**src/rtl/fetch_boot_unit.sv**
```systemverilog
// Instruction-fetch front end: streams BOOT_WORDS words from the BIOS into
// instruction memory, then runs the PC loop and fills the IF/ID register.
module fetch_boot_unit #(
    parameter int DATA_WIDTH   = 32,
    parameter int ADDR_WIDTH   = 32,
    parameter int BOOT_WORDS   = 16,
    parameter int RESET_VECTOR = 0,
    parameter int PC_STEP      = 1
) (
    input  logic                  clock,
    input  logic                  reset,
    input  logic [DATA_WIDTH-1:0] boot_data,
    input  logic                  boot_valid,
    output logic                  boot_ready,
    output logic                  boot_done,
    output logic [ADDR_WIDTH-1:0] mem_address,
    output logic [DATA_WIDTH-1:0] mem_wdata,
    output logic                  mem_cs,
    output logic                  mem_we,
    output logic                  mem_oe,
    input  logic [DATA_WIDTH-1:0] mem_rdata,
    input  logic                  stall,
    input  logic                  flush,
    input  logic                  branch_taken,
    input  logic [ADDR_WIDTH-1:0] branch_target,
    output logic [ADDR_WIDTH-1:0] pc,
    output logic [ADDR_WIDTH-1:0] if_id_pcpp,
    output logic [DATA_WIDTH-1:0] if_id_instruction,
    output logic                  if_id_valid
);

    // Counter must be able to hold BOOT_WORDS itself; keep at least one bit.
    localparam int CNT_W = (BOOT_WORDS > 0) ? $clog2(BOOT_WORDS + 1) : 1;
    localparam logic [CNT_W-1:0] LAST_WORD =
        (BOOT_WORDS > 0) ? CNT_W'(BOOT_WORDS - 1) : '0;
    localparam logic [ADDR_WIDTH-1:0] RESET_ADDR = ADDR_WIDTH'(RESET_VECTOR);
    localparam logic [ADDR_WIDTH-1:0] STEP       = ADDR_WIDTH'(PC_STEP);

    typedef enum logic {
        BOOT  = 1'b0,
        FETCH = 1'b1
    } state_t;

    state_t                state;
    logic [CNT_W-1:0]      boot_cnt;
    logic [ADDR_WIDTH-1:0] pc_inc;

    assign pc_inc = pc + STEP;

    // Memory pins follow the phase directly so a boot word is written in
    // the same cycle it is offered.
    assign boot_ready  = (state == BOOT);
    assign mem_cs      = 1'b0;
    assign mem_oe      = (state == FETCH);
    assign mem_we      = (state == BOOT) && boot_valid;
    assign mem_address = (state == BOOT) ? RESET_ADDR + ADDR_WIDTH'(boot_cnt) : pc;
    assign mem_wdata   = mem_we ? boot_data : '0;

    always_ff @(posedge clock) begin
        if (!reset) begin
            state             <= (BOOT_WORDS == 0) ? FETCH : BOOT;
            boot_cnt          <= '0;
            boot_done         <= 1'b0;
            pc                <= RESET_ADDR;
            if_id_pcpp        <= '0;
            if_id_instruction <= '0;
            if_id_valid       <= 1'b0;
        end else if (state == BOOT) begin
            if (boot_valid) begin
                boot_cnt <= boot_cnt + 1'b1;
                if (boot_cnt == LAST_WORD) begin
                    state     <= FETCH;
                    boot_done <= 1'b1;
                end
            end
        end else begin
            boot_done <= 1'b1;
            if (branch_taken) begin
                // The word fetched from the old PC is dropped.
                pc          <= branch_target;
                if_id_valid <= 1'b0;
            end else if (!stall) begin
                pc                <= pc_inc;
                if_id_pcpp        <= pc_inc;
                if_id_instruction <= mem_rdata;
                if_id_valid       <= !flush;
            end
        end
    end

endmodule

```
**config.mk**
```make
export PLATFORM = ihp-sg13g2
export DESIGN_NAME = fetch_boot_unit
export DESIGN_NICKNAME = d
export VERILOG_FILES = /design/src/rtl/fetch_boot_unit.sv
export SDC_FILE = /design/constraint.sdc
export NUM_CORES = 1
export LEC_CHECK = 0
export ABC_AREA = 0
export BUFFER_PORTS_ARGS = -buffer_cell sg13g2_buf_4
export CAP_MARGIN = 10
export CORE_MARGIN = 20
export CORE_UTILIZATION = 50
export DETAILED_ROUTE_END_ITERATION = 12
export PLACE_DENSITY = 0.91
export RECOVER_POWER = 25
export REMOVE_ABC_BUFFERS = 1
export SYNTH_ARGS = -nofsm -noshare
export SYNTH_HDL_FRONTEND = slang
export SYNTH_SLANG_ARGS = --single-unit
export TNS_END_PERCENT = 1
```
**constraint.sdc**
```tcl
create_clock -name clock -period 1.6 [get_ports clock]
set_clock_uncertainty 0.15 [all_clocks]
set_input_delay 0.16 -clock clock [delete_from_list [all_inputs] [get_ports clock]]
set_output_delay 0.16 -clock clock [all_outputs]
set_load 0.03 [all_outputs]
```
Word-level counts from Yosys, hierarchy flattened
Index checks and enable logic that the tools add are counted. Widths: inputs -> output; s select.

Add/sub/neg operators: 2. Eq/ne operators: 2. Mux-type cells: 12. Bitwise operators: 3. Reduce and logical (&&, ||, !) cells: 8.

Operators by type and width (count): $mux 32 (4); $add 32x1->32 const B (1); $mux 1 (8); $reduce_and 2->1 (3); $add 5x1->5 const B (1); $eq 5x4->1 const B (1); $reduce_bool 2->1 (2); $not 1->1 (3); $reduce_and 3->1 (1); $ne 2x1->1 const B (1); $logic_and 1x1->1 (1); $logic_not 1->1 (1).

Register bits after elaboration: 104. Logic and storage cells: 34.

Longest topological paths before layout
Gate-level depths: netlist (run 1).

Depth in word-level cells: 4. Depth in mapped cells: 9. Mapped depth without buffers: 5.

Worst setup path after synthesis (run 1)
Ideal clock, no wire load.

Path type: flip-flop to flip-flop. Start: reg pc[3]. End: reg pc[16]. Arrival: 1.318 ns. Data required time: 1.324 ns. Setup slack: 0.005 ns. Stages on the path, launching flop included: 8. Path through: dfrbpq_1 > buf_8 > nand4_1 > buf_4 > nor4_2 > nand4_1 > mux2_1 > a21oi_2.

Cells in the longest elaborated chain, start to end: 3.

Ends and longest elaborated chain: start: declaration (line 26) `output logic [ADDR_WIDTH-1:0] pc,`; start signal: assignment (line 80) `pc <= branch_target;`; start signal: assignment (line 83) `pc <= pc_inc;`; $add 32x1->32 (line 48) `assign pc_inc = pc + STEP;`; $mux 32 (line 82) `end else if (!stall) begin`; $mux 32 (line 78) `if (branch_taken) begin`.

No other way between the ends. The select of a mux whose other input is x is not followed. A chain may end at the register's enable or synchronous reset.

Final worst setup path (run 1)
Start: reg pc[12]. End: reg pc[16].

The elaborated chain is that of the path after synthesis.

==> results of run 1 <==
-- registers in the layout (all words and copies together) (netlist names) --
signal,flops
if_id_valid,1
if_id_pcpp,32
mem_oe,1
boot_done,1
boot_cnt,5
if_id_instruction,32
pc,32
-- worst register-to-register path, stage delays in order (launching register included) --
cell      delay, ns
dfrbpq_1       0.18
buf_2          0.12
nand4_1        0.15
nor4_2         0.32
nand4_1        0.19
mux2_1         0.19
a21oi_2        0.09
-- synth_stat cells --
library cell	instances	area, um^2
a21o_1	7	88.91
a21oi_1	78	707.6
a21oi_2	1	14.52
a221oi_1	5	72.58
a22oi_1	17	184.4
and2_1	73	662.3
and3_1	7	88.91
and4_1	6	87.09
buf_1	54	391.9
buf_2	25	226.8
buf_4	8	116.1
buf_8	3	70.76
dfrbpq_1	104	5095
inv_1	9	48.99
mux2_1	15	272.2
nand2_1	97	704.0
nand2_2	1	10.89
nand2b_1	9	81.65
nand3_1	22	199.6
nand3b_1	5	63.50
nand4_1	29	315.7
nor2_1	48	348.4
nor2_2	1	10.89
nor2b_1	4	36.29
nor3_1	27	244.9
nor4_1	12	130.6
nor4_2	1	21.77
o21ai_1	49	444.5
or2_1	6	54.43
or2_2	1	10.89
or3_1	1	12.70
or4_1	3	43.55
tiehi	1	7.258
tielo	1	7.258
xnor2_1	16	232.2
xor2_1	13	188.7
-- power breakdown --
group          total, W  internal [W]  switching (W)
Clock           0.00229       0.00151       0.000782
Sequential      0.00353       0.00352     0.00000435
Combinational  0.000503      0.000281       0.000222
Total           0.00633       0.00532        0.00101
-- timing repair --
action / in CTS / in global routing
cloned: 0 / 0
setup buffers: 0 / 1
hold endpoints to repair: 58 / 0
setup endpoints to repair: 46 / 49
hold buffers: 57 / 0
gates resized for setup: 3 / 11
pin swaps: 0 / 3
-- through the flow --
stage	area, um^2	util [%]	power (W)	hold WS, ns	TNS (ns)
after floorplan	11240	-	0.003697	0.09654	-151.40
final	17340	78.53	0.006326	0.01514	0
after global routing	17340	78.53	0.006468	0.01401	0
after global placement	16020	72.55	0.003948	0.1391	0
after detailed placement	16020	72.55	0.003953	0.1434	0
after CTS	17750	80.39	0.006323	0.003048	0
-- cell type report --
cell class              count  area (um^2)  share of cell area (%)
multi-input cells         554         5349                   30.85
repair buffers            445         5289                   30.51
flip-flops and latches    104         5095                   29.39
tie cells                 105        762.0                   4.396
clock buffers              17        749.3                   4.322
inverters                   9        48.99                  0.2826
clock inverters             8        43.55                  0.2512
-- worst max-delay path by stage --
stage	endpoint	slack [ns]	cells after the start
after floorplan	if_id_pcpp[28]	-1.94	5
final	pc[16]	0.07	6
after global routing	if_id_pcpp[28]	0.005	5
after CTS	mem_wdata[23]	0.009	5
after detailed placement	pc[31]	0.11	6
after global placement	if_id_pcpp[30]	0.16	8
-- per-layer routing --
| metal | track usage (%) | wire, um | vias up |
|---|---|---|---|
| Metal4 | 0.3463 | 1587 | 6 |
| Metal5 | 0 | 72 | - |
| Metal1 | - | - | 3518 |
| Metal3 | 19.85 | 15400 | 285 |
| Metal2 | 32.86 | 18280 | 3276 |
-- cell families (layout without fill, tap and decap cells) --
family	count (synthesis)	in the layout	share of synthesized area, %
buffers and inverters	99	479	7.564
AOI/OAI and AO/OA	157	157	13.39
and+or+nand+nor	353	353	27.69
xor gates and xnor gates	29	29	3.726
other	2	105	0.1285
muxes	15	15	2.409
DFF	104	104	45.10
==> results.py, run 1 <==
metrics = {
    "outcome": {
        "run_status": "finished with violations",
        "failed_checks": "max-fanout violations",
    },
    "worst_hold_path": {
        "hold_wc_path_type": "in -> reg",
        "timing.hold.worst_path_depth": 4,
        "worstHoldEndpoint": "pc[14]",
        "hold_path_startpoint": "branch_target[14]",
    },
    "critical_path": {
        "crit_fanout": 8,
        "criticalPathCategory": "reg -> reg",
        "critical_path.reg2reg.startpoint": "pc[12]",
        "critical-path-top-delay-family": "simple AND/OR/NAND/NOR gates",
        "worstPathCellList": "buf_2 -> nand4_1 -> nor4_2 -> nand4_1 -> mux2_1 -> a21oi_2",
        "timing.critical_path.from_type": "flip-flop",
        "cpPeakStageDelay_ns": 0.32,
        "regToRegSetupSlack_ns": 0.07,
        "ff_to_ff_end": "pc[16]",
        "crit_arrival_ns": 1.55,
        "required_time_reported_for_the_critical_path_endpoint_ns": 1.62,
        "timing.reg2reg.worst_path_depth": 6,
        "critical_path.n_buffers_inverters": 1,
        "cp_slowest_cell": "nor4_2",
        "critical-path-top-cell-by-count": "nand4_1",
        "critical_path.endpoint_type": "flip-flop",
        "worstSetupStartpoint": "pc[12]",
    },
    "detailed_routing": {
        "dr.pass1.iters": 5,
        "vias": 7085,
        "drc_violations": 0,
        "totalWireLength_mm": 35.33,
        "first_iter_violations": 528,
        "detail_route.wl_per_cell_um": 28.45,
        "post_drt_via_cell_ratio": 5.705,
        "ant_nets": 0,
    },
    "job": {
        "max_cap_viol_count": 0,
    },
    "clock_tree": {
        "cts.clk_slew.worst_paths_ns": 0.03,
        "clock_tree.buffer_depth": 2,
        "cts-buffers-inserted": 17,
        "clock_sinks": 104,
        "ctsHtreeMaxLevel": 4,
        "clkLatencyLatePin_ns": 0.30,
        "cts_root_buffer": "buf_8",
        "tritoncts": "built",
    },
    "floorplan": {
        "tapcells": 0,
        "area_of_the_die_um2": 36220,
        "placementRows": 39,
        "pin_count": 268,
        "die_h_um": 190.3,
        "coreArea_um2": 22080,
        "initial_utilization_pct": 51.18,
        "die_w_um": 190.3,
    },
    "timing": {
        "tightest_slew_ns": 0.3611,
        "finalHoldViolCount": 0,
        "setup-violations-final": 0,
        "drv_fanout": 1,
        "fmax_ghz": 0.6545,
        "timing.final.crit_share_pct": 95.49,
        "finalWorstSetupSlack_ns": 0.07214,
        "slew_headroom_pct": 85.60,
        "rsz_0062_raised_after_global_routing": "no",
        "final-max-slew-violation-count": 0,
        "period_minus_slack_ns": 1.528,
    },
    "grt": {
        "grt-ovfl-total": 0,
        "grt_max_degree": 17,
        "grt_pass1_wl_mm": 52.82,
        "via_count_of_the_first_global_routing_pass": 7164,
        "gr-usage-all-layers_pct": 12.88,
        "initial_antenna_violation_count": 0,
    },
    "logic_synthesis": {
        "yosysSeqAreaShare_pct": 45.10,
        "synth.distinct_cells": 36,
        "mappedNetlistArea_um2": 11300,
        "mean_area_per_synthesized_cell_um2": 14.89,
        "postSynthRegisterBits": 104,
        "synth_cells": 759,
        "ys.warnings.count": 1,
    },
    "placed_design": {
        "routabilityCongestion": 0.6479,
        "numPortBuffers": 266,
        "placedCellCount": 1159,
        "place_ws_ns": 0.1067,
        "post-dp-hpwl_mm": 26.35,
    },
    "final_layout": {
        "final_cell_mix": "buf_4, buf_1, dfrbpq_1, tiehi, nand2_1",
        "instances_no_fill": 1242,
        "final_layout_size_suffix_gt1_share_pct": 20.21,
        "nNetsFinal": 1338,
        "area_growth_pct": 53.44,
        "most_frequent_standard_cell_in_the_layout_excluding_fill_and_tap_cells": "buf_4",
        "num-fill-cells": 925,
        "insertedDiodeCount": 0,
    },
    "power_and_ir_drop": {
        "powerDensity_nw_per_um2": 364.9,
        "ir_drop_v": 0.01005,
        "cell_leakage_power_nw": 445.2,
    },
}
Power figures use the tool's default switching activity.
==> run 2: changes to the inputs <==
GPL_TIMING_DRIVEN = 0   (was unset)
==> results.py, run 2 (synthesis gave the netlist of run 1 again) <==
metrics = {
    "worst_hold_path": {
        "hold_wc_path_type": "in -> reg",
    },
    "timing": {
        "period_minus_slack_ns": 1.646,
        "slew_headroom_pct": 84.07,
        "finalWorstSetupSlack_ns": -0.04567,
        "fmax_ghz": 0.6077,
        "final-max-slew-violation-count": 0,
        "rsz_0062_raised_after_global_routing": "yes",
        "finalHoldViolCount": 0,
        "tightest_slew_ns": 0.3994,
        "setup-violations-final": 9,
        "timing.final.crit_share_pct": 102.9,
        "finalSetupTns_ns": -0.1902,
        "drv_fanout": 1,
    },
    "final_layout": {
        "final_cell_mix": "buf_4, buf_1, tiehi, dfrbpq_1, nand2_1",
        "nNetsFinal": 1334,
        "most_frequent_standard_cell_in_the_layout_excluding_fill_and_tap_cells": "buf_4",
        "insertedDiodeCount": 0,
        "reg_top3": "if_id_instruction: 32 flops, if_id_pcpp: 32 flops, pc: 32 flops",
        "area_growth_pct": 57.68,
        "final_layout_size_suffix_gt1_share_pct": 25.36,
        "multi_input_gate_area_in_the_final_layout_um2": 5416,
        "num-fill-cells": 841,
        "ff_latch_area_um2": 5108,
    },
    "grt": {
        "gr-usage-metal3_pct": 20.16,
        "via_count_of_the_first_global_routing_pass": 7166,
        "grt_use_metal4_pct": 0.6308,
        "gr-usage-all-layers_pct": 13.54,
        "grt_pass1_wl_mm": 55.20,
        "grt-ovfl-total": 0,
        "grt_use_metal2_pct": 35.20,
        "globalRoute.busiestLayer": "Metal2",
        "grt_max_degree": 17,
        "initial_antenna_violation_count": 0,
    },
    "clock_tree": {
        "cts_root_buffer": "buf_8",
        "clock_sinks": 104,
        "clkLatencyLatePin_ns": 0.30,
        "tritoncts": "built",
        "clock_tree.buffer_depth": 2,
        "ctsHtreeMaxLevel": 4,
        "cts.clk_slew.worst_paths_ns": 0.03,
        "cts-buffers-inserted": 17,
    },
    "floorplan": {
        "die_w_um": 190.3,
        "pin_count": 268,
        "tapcells": 0,
        "coreArea_um2": 22080,
        "initial_utilization_pct": 51.18,
        "die_h_um": 190.3,
        "area_of_the_die_um2": 36220,
        "placementRows": 39,
    },
    "detailed_routing": {
        "post_drt_via_cell_ratio": 5.800,
        "vias": 7180,
        "drc_violations": 0,
        "totalWireLength_mm": 37.06,
        "detail_route.wl_per_cell_um": 29.93,
        "dr.pass1.iters": 5,
        "ant_nets": 0,
        "first_iter_violations": 519,
    },
    "critical_path": {
        "crit_fanout": 8,
        "cpPeakStageDelay_ns": 0.31,
        "critical-path-top-delay-family": "simple AND/OR/NAND/NOR gates",
        "criticalPathCategory": "reg -> reg",
        "worstPathCellList": "nand3_1 -> or3_2 -> nor3_2 -> buf_2 -> buf_2 -> mux2_1 -> a21oi_1",
        "critical-path-top-cell-by-count": "buf_2",
        "crit_arrival_ns": 1.67,
        "critical_path.n_buffers_inverters": 2,
        "timing.critical_path.from_type": "flip-flop",
        "required_time_reported_for_the_critical_path_endpoint_ns": 1.62,
        "critical_path.endpoint_type": "flip-flop",
        "cp_slowest_cell": "or3_2",
    },
    "placed_design": {
        "place_ws_ns": -0.8724,
        "post-dp-hpwl_mm": 27.57,
        "routabilityCongestion": 0.6404,
        "numPortBuffers": 266,
    },
    "power_and_ir_drop": {
        "power_report.internal_total_w": 0.005330,
        "power.share.sequential_pct": 55.5,
        "power.switching_w": 0.001029,
        "ir_drop_v": 0.02094,
        "power.switching_fraction_pct": 16.18,
        "pwr-share-clk_pct": 36.3,
        "combinationalPowerShare_pct": 8.2,
        "design_power_total_w": 0.006359,
        "cell_leakage_power_nw": 442.3,
        "powerDensity_nw_per_um2": 356.9,
    },
    "outcome": {
        "failed_checks": "max-fanout violations, negative setup slack",
        "run_status": "finished with violations",
    },
    "job": {
        "max_cap_viol_count": 0,
    },
}
run 2: changes by cell type in the layout (fill, tap and decap cells not counted), moves of 7 or more:
cell and change:
buf_4 +19, dfrbpq_2 +7, dfrbpq_1 -7, buf_8 +13, buf_1 -50, buf_2 +11
run 2: worst paths after layout:
check / start / slack [ns] / endpoint / cells past startpoint
setup / recovery: pc[9] / -0.05 / pc[18] / 7
hold / removal: branch_target[3] / 0.02 / pc[3] / 4
setup reg to reg: pc[9] / -0.05 / pc[18] / 7
hold reg to reg: if_id_instruction[26] / 0.15 / if_id_instruction[26] / 2
run 2: final cells by class:
cell class              count  area share [%]
multi-input cells         554           30.40
inverters                   9          0.2852
clock inverters             8          0.2444
clock buffers              17           4.206
flip-flops and latches    104           28.67
tie cells                 105           4.277
repair buffers            441           31.92
run 2: power groups by stage:
stage          sequential [W]  clock, W  combinational, W
6_report              0.00353   0.00231          0.000521
5_1_grt               0.00353   0.00243          0.000553
4_1_cts               0.00353   0.00233          0.000500
3_5_place_dp          0.00356         0          0.000397
3_3_place_gp          0.00356         0          0.000366
2_1_floorplan         0.00356         0          0.000136
run 2: worst min-delay path, cell delays in order:
cell and delay [ns]:
buf_4 0.06, and2_1 0.07, o21ai_1 0.09, a21oi_1 0.05
run 2: routing by layer:
layer | wire length, um | vias to the layer above | share of wire, %
Metal1 | - | 3518 | -
Metal2 | 19190 | 3380 | 52
Metal3 | 15960 | 282 | 43
Metal4 | 1908 | 0 | 5.1
Metal5 | 0 | - | 0
run 2: repair_timing:
| action | in CTS | in global routing |
|---|---|---|
| setup buffers | 15 | 4 |
| hold endpoints to repair | 58 | 1 |
| endpoints found under the setup margin | 151 | 94 |
| resized for setup | 80 | 37 |
| hold buffers | 58 | 1 |
| pin swaps | 7 | 12 |
run 2: metrics by stage:
step | hold WS (ns) | instance area [um^2] | utilization (%) | cells
detailed placement | 0.1419 | 15820 | 71.66 | 1137
CTS | 0.003768 | 17980 | 81.44 | 1233
global placement | 0.1384 | 15100 | 68.40 | 1038
floorplan | 0.09654 | 11240 | - | 772
finish | 0.01550 | 17820 | 80.70 | 1238
global route | 0.01220 | 17820 | 80.70 | 1238
==> run 3: changes to the inputs <==
CELL_PAD_IN_SITES_DETAIL_PLACEMENT = 2   (was unset)
CELL_PAD_IN_SITES_GLOBAL_PLACEMENT = 2   (was unset)
CORE_UTILIZATION = 31   (was 50)
PLACE_DENSITY = 0.93   (was 0.91)
SETUP_SLACK_MARGIN = 0.3   (was unset)
==> results.py, run 3 (synthesis gave the netlist of run 1 again) <==
metrics = {
    "power_and_ir_drop": {
        "ir_drop_v": 0.01555,
        "design_power_total_w": 0.006479,
        "pwr-share-clk_pct": 37.1,
        "cell_leakage_power_nw": 1181,
        "power.share.sequential_pct": 54.5,
        "power.switching_fraction_pct": 17.71,
        "power_report.internal_total_w": 0.005330,
        "combinationalPowerShare_pct": 8.5,
        "power.switching_w": 0.001147,
        "powerDensity_nw_per_um2": 341.9,
    },
    "worst_hold_path": {
        "timing.hold.worst_path_depth": 3,
        "hold_wc_path_type": "in -> reg",
    },
    "floorplan": {
        "area_of_the_die_um2": 53320,
        "tapcells": 0,
        "die_h_um": 230.9,
        "pin_count": 268,
        "die_w_um": 230.9,
        "initial_utilization_pct": 32.01,
        "placementRows": 49,
        "coreArea_um2": 35300,
    },
    "clock_tree": {
        "tritoncts": "built",
        "clock_tree.buffer_depth": 2,
        "clkLatencyLatePin_ns": 0.31,
        "cts-buffers-inserted": 17,
        "cts_root_buffer": "buf_8",
        "clock_sinks": 104,
        "cts.clk_slew.worst_paths_ns": 0.03,
        "ctsHtreeMaxLevel": 4,
    },
    "timing": {
        "timing.final.crit_share_pct": 103.4,
        "finalSetupTns_ns": -0.2021,
        "setup-violations-final": 12,
        "fmax_ghz": 0.6043,
        "drv_fanout": 1,
        "finalWorstSetupSlack_ns": -0.05480,
        "slew_headroom_pct": 84.35,
        "final-max-slew-violation-count": 0,
        "rsz_0062_raised_after_global_routing": "yes",
        "finalHoldViolCount": 0,
        "final.hold.worst_slack_ns": 0.02544,
        "period_minus_slack_ns": 1.655,
        "tightest_slew_ns": 0.3924,
    },
    "job": {
        "max_cap_viol_count": 0,
    },
    "detailed_routing": {
        "detail_route.wl_per_cell_um": 39.42,
        "drc_violations": 0,
        "totalWireLength_mm": 49.64,
        "first_iter_violations": 388,
        "dr.pass1.iters": 7,
        "vias": 7443,
        "post_drt_via_cell_ratio": 5.912,
        "ant_nets": 0,
    },
    "critical_path": {
        "timing.reg2reg.worst_path_depth": 8,
        "crit_fanout": 8,
        "critical-path-top-delay-family": "simple AND/OR/NAND/NOR gates",
        "critical_path.n_buffers_inverters": 3,
        "timing.critical_path.from_type": "flip-flop",
        "total_number_of_cells_along_the_worst_setup_path": 8,
        "cp_slowest_cell": "nor4_2",
        "critical_path.endpoint_type": "flip-flop",
        "required_time_reported_for_the_critical_path_endpoint_ns": 1.63,
        "criticalPathCategory": "reg -> reg",
        "crit_arrival_ns": 1.69,
        "worstPathCellList": "buf_4 -> and4_1 -> nand3_1 -> buf_4 -> buf_1 -> nor4_2 -> mux2_1 -> a21oi_1",
        "critical-path-top-cell-by-count": "buf_4",
        "cpPeakStageDelay_ns": 0.22,
    },
    "final_layout": {
        "insertedDiodeCount": 0,
        "nNetsFinal": 1355,
        "area_growth_pct": 67.74,
        "final_cell_mix": "buf_4, tiehi, buf_1, dfrbpq_1, nand2_1",
        "final_layout_size_suffix_gt1_share_pct": 30.90,
        "most_frequent_standard_cell_in_the_layout_excluding_fill_and_tap_cells": "buf_4",
        "reg_top3": "if_id_instruction: 32 flops, if_id_pcpp: 32 flops, pc: 32 flops",
        "final_util_pct": 53.69,
    },
    "outcome": {
        "run_status": "finished with violations",
        "failed_checks": "max-fanout violations, negative setup slack",
    },
    "placed_design": {
        "routabilityCongestion": 0.6004,
        "place_ws_ns": -1.301,
        "post-dp-hpwl_mm": 34.22,
        "numPortBuffers": 266,
    },
    "grt": {
        "grt_pass1_wl_mm": 68.14,
        "grt_max_degree": 17,
        "gr-usage-all-layers_pct": 11.47,
        "via_count_of_the_first_global_routing_pass": 7831,
        "grt-ovfl-total": 0,
        "initial_antenna_violation_count": 0,
    },
}
[run 3: cell type report]
class,count,area [um^2]
fill,2146,16340
timing repair buffer,462,6668
multi-input combinational,554,5547
sequential,104,5120
tie,105,762.0
clock buffer,17,749.3
inverter,9,61.69
clock inverter,8,43.55
[run 3: worst reg2reg max path, delay by kind of cell (launching register included)]
family | cells | stage delay [ns]
compound gates | 1 | 0.08
simple gates | 3 | 0.54
buf+inv | 3 | 0.35
flops | 1 | 0.20
mux | 1 | 0.21
[run 3: metal layers]
| metal | share of wire [%] | up-vias | routed length (um) | track usage (%) |
|---|---|---|---|---|
| Metal2 | 56 | 3739 | 27750 | 29.64 |
| Metal1 | - | 3576 | - | - |
| Metal4 | 1.5 | 4 | 738 | 0.04069 |
| Metal3 | 43 | 124 | 21100 | 17.48 |
| Metal5 | 0.099 | - | 49 | 0.04495 |
[run 3: final timing paths]
check / from / end / slack [ns]
setup / recovery: pc[12] / pc[26] / -0.05
hold / removal: reset / if_id_pcpp[0] / 0.03
setup reg to reg: pc[12] / pc[26] / -0.05
hold reg to reg: if_id_instruction[13] / if_id_instruction[13] / 0.15
[run 3: what timing repair did]
action	in CTS	in global routing
pin swaps	17	36
resized for setup	127	122
endpoints found under the setup margin	170	163
hold buffers	55	0
setup buffers	32	11
hold endpoints to repair	56	0
[run 3: stage by stage]
step                      cells  area (um^2)
after global placement     1038        15100
final                      1259        18950
after global routing       1259        18950
after detailed placement   1136        15810
after floorplan             772        11240
after CTS                  1248        18340
[run 3: power by group through the flow]
| stage | clock network (W) | logic (W) | registers (W) |
|---|---|---|---|
| floorplan | 0 | 0.000136 | 0.00356 |
| finish | 0.00240 | 0.000548 | 0.00353 |
| global placement | 0 | 0.000381 | 0.00356 |
| CTS | 0.00242 | 0.000518 | 0.00353 |
| global route | 0.00252 | 0.000584 | 0.00353 |
| detailed placement | 0 | 0.000415 | 0.00356 |
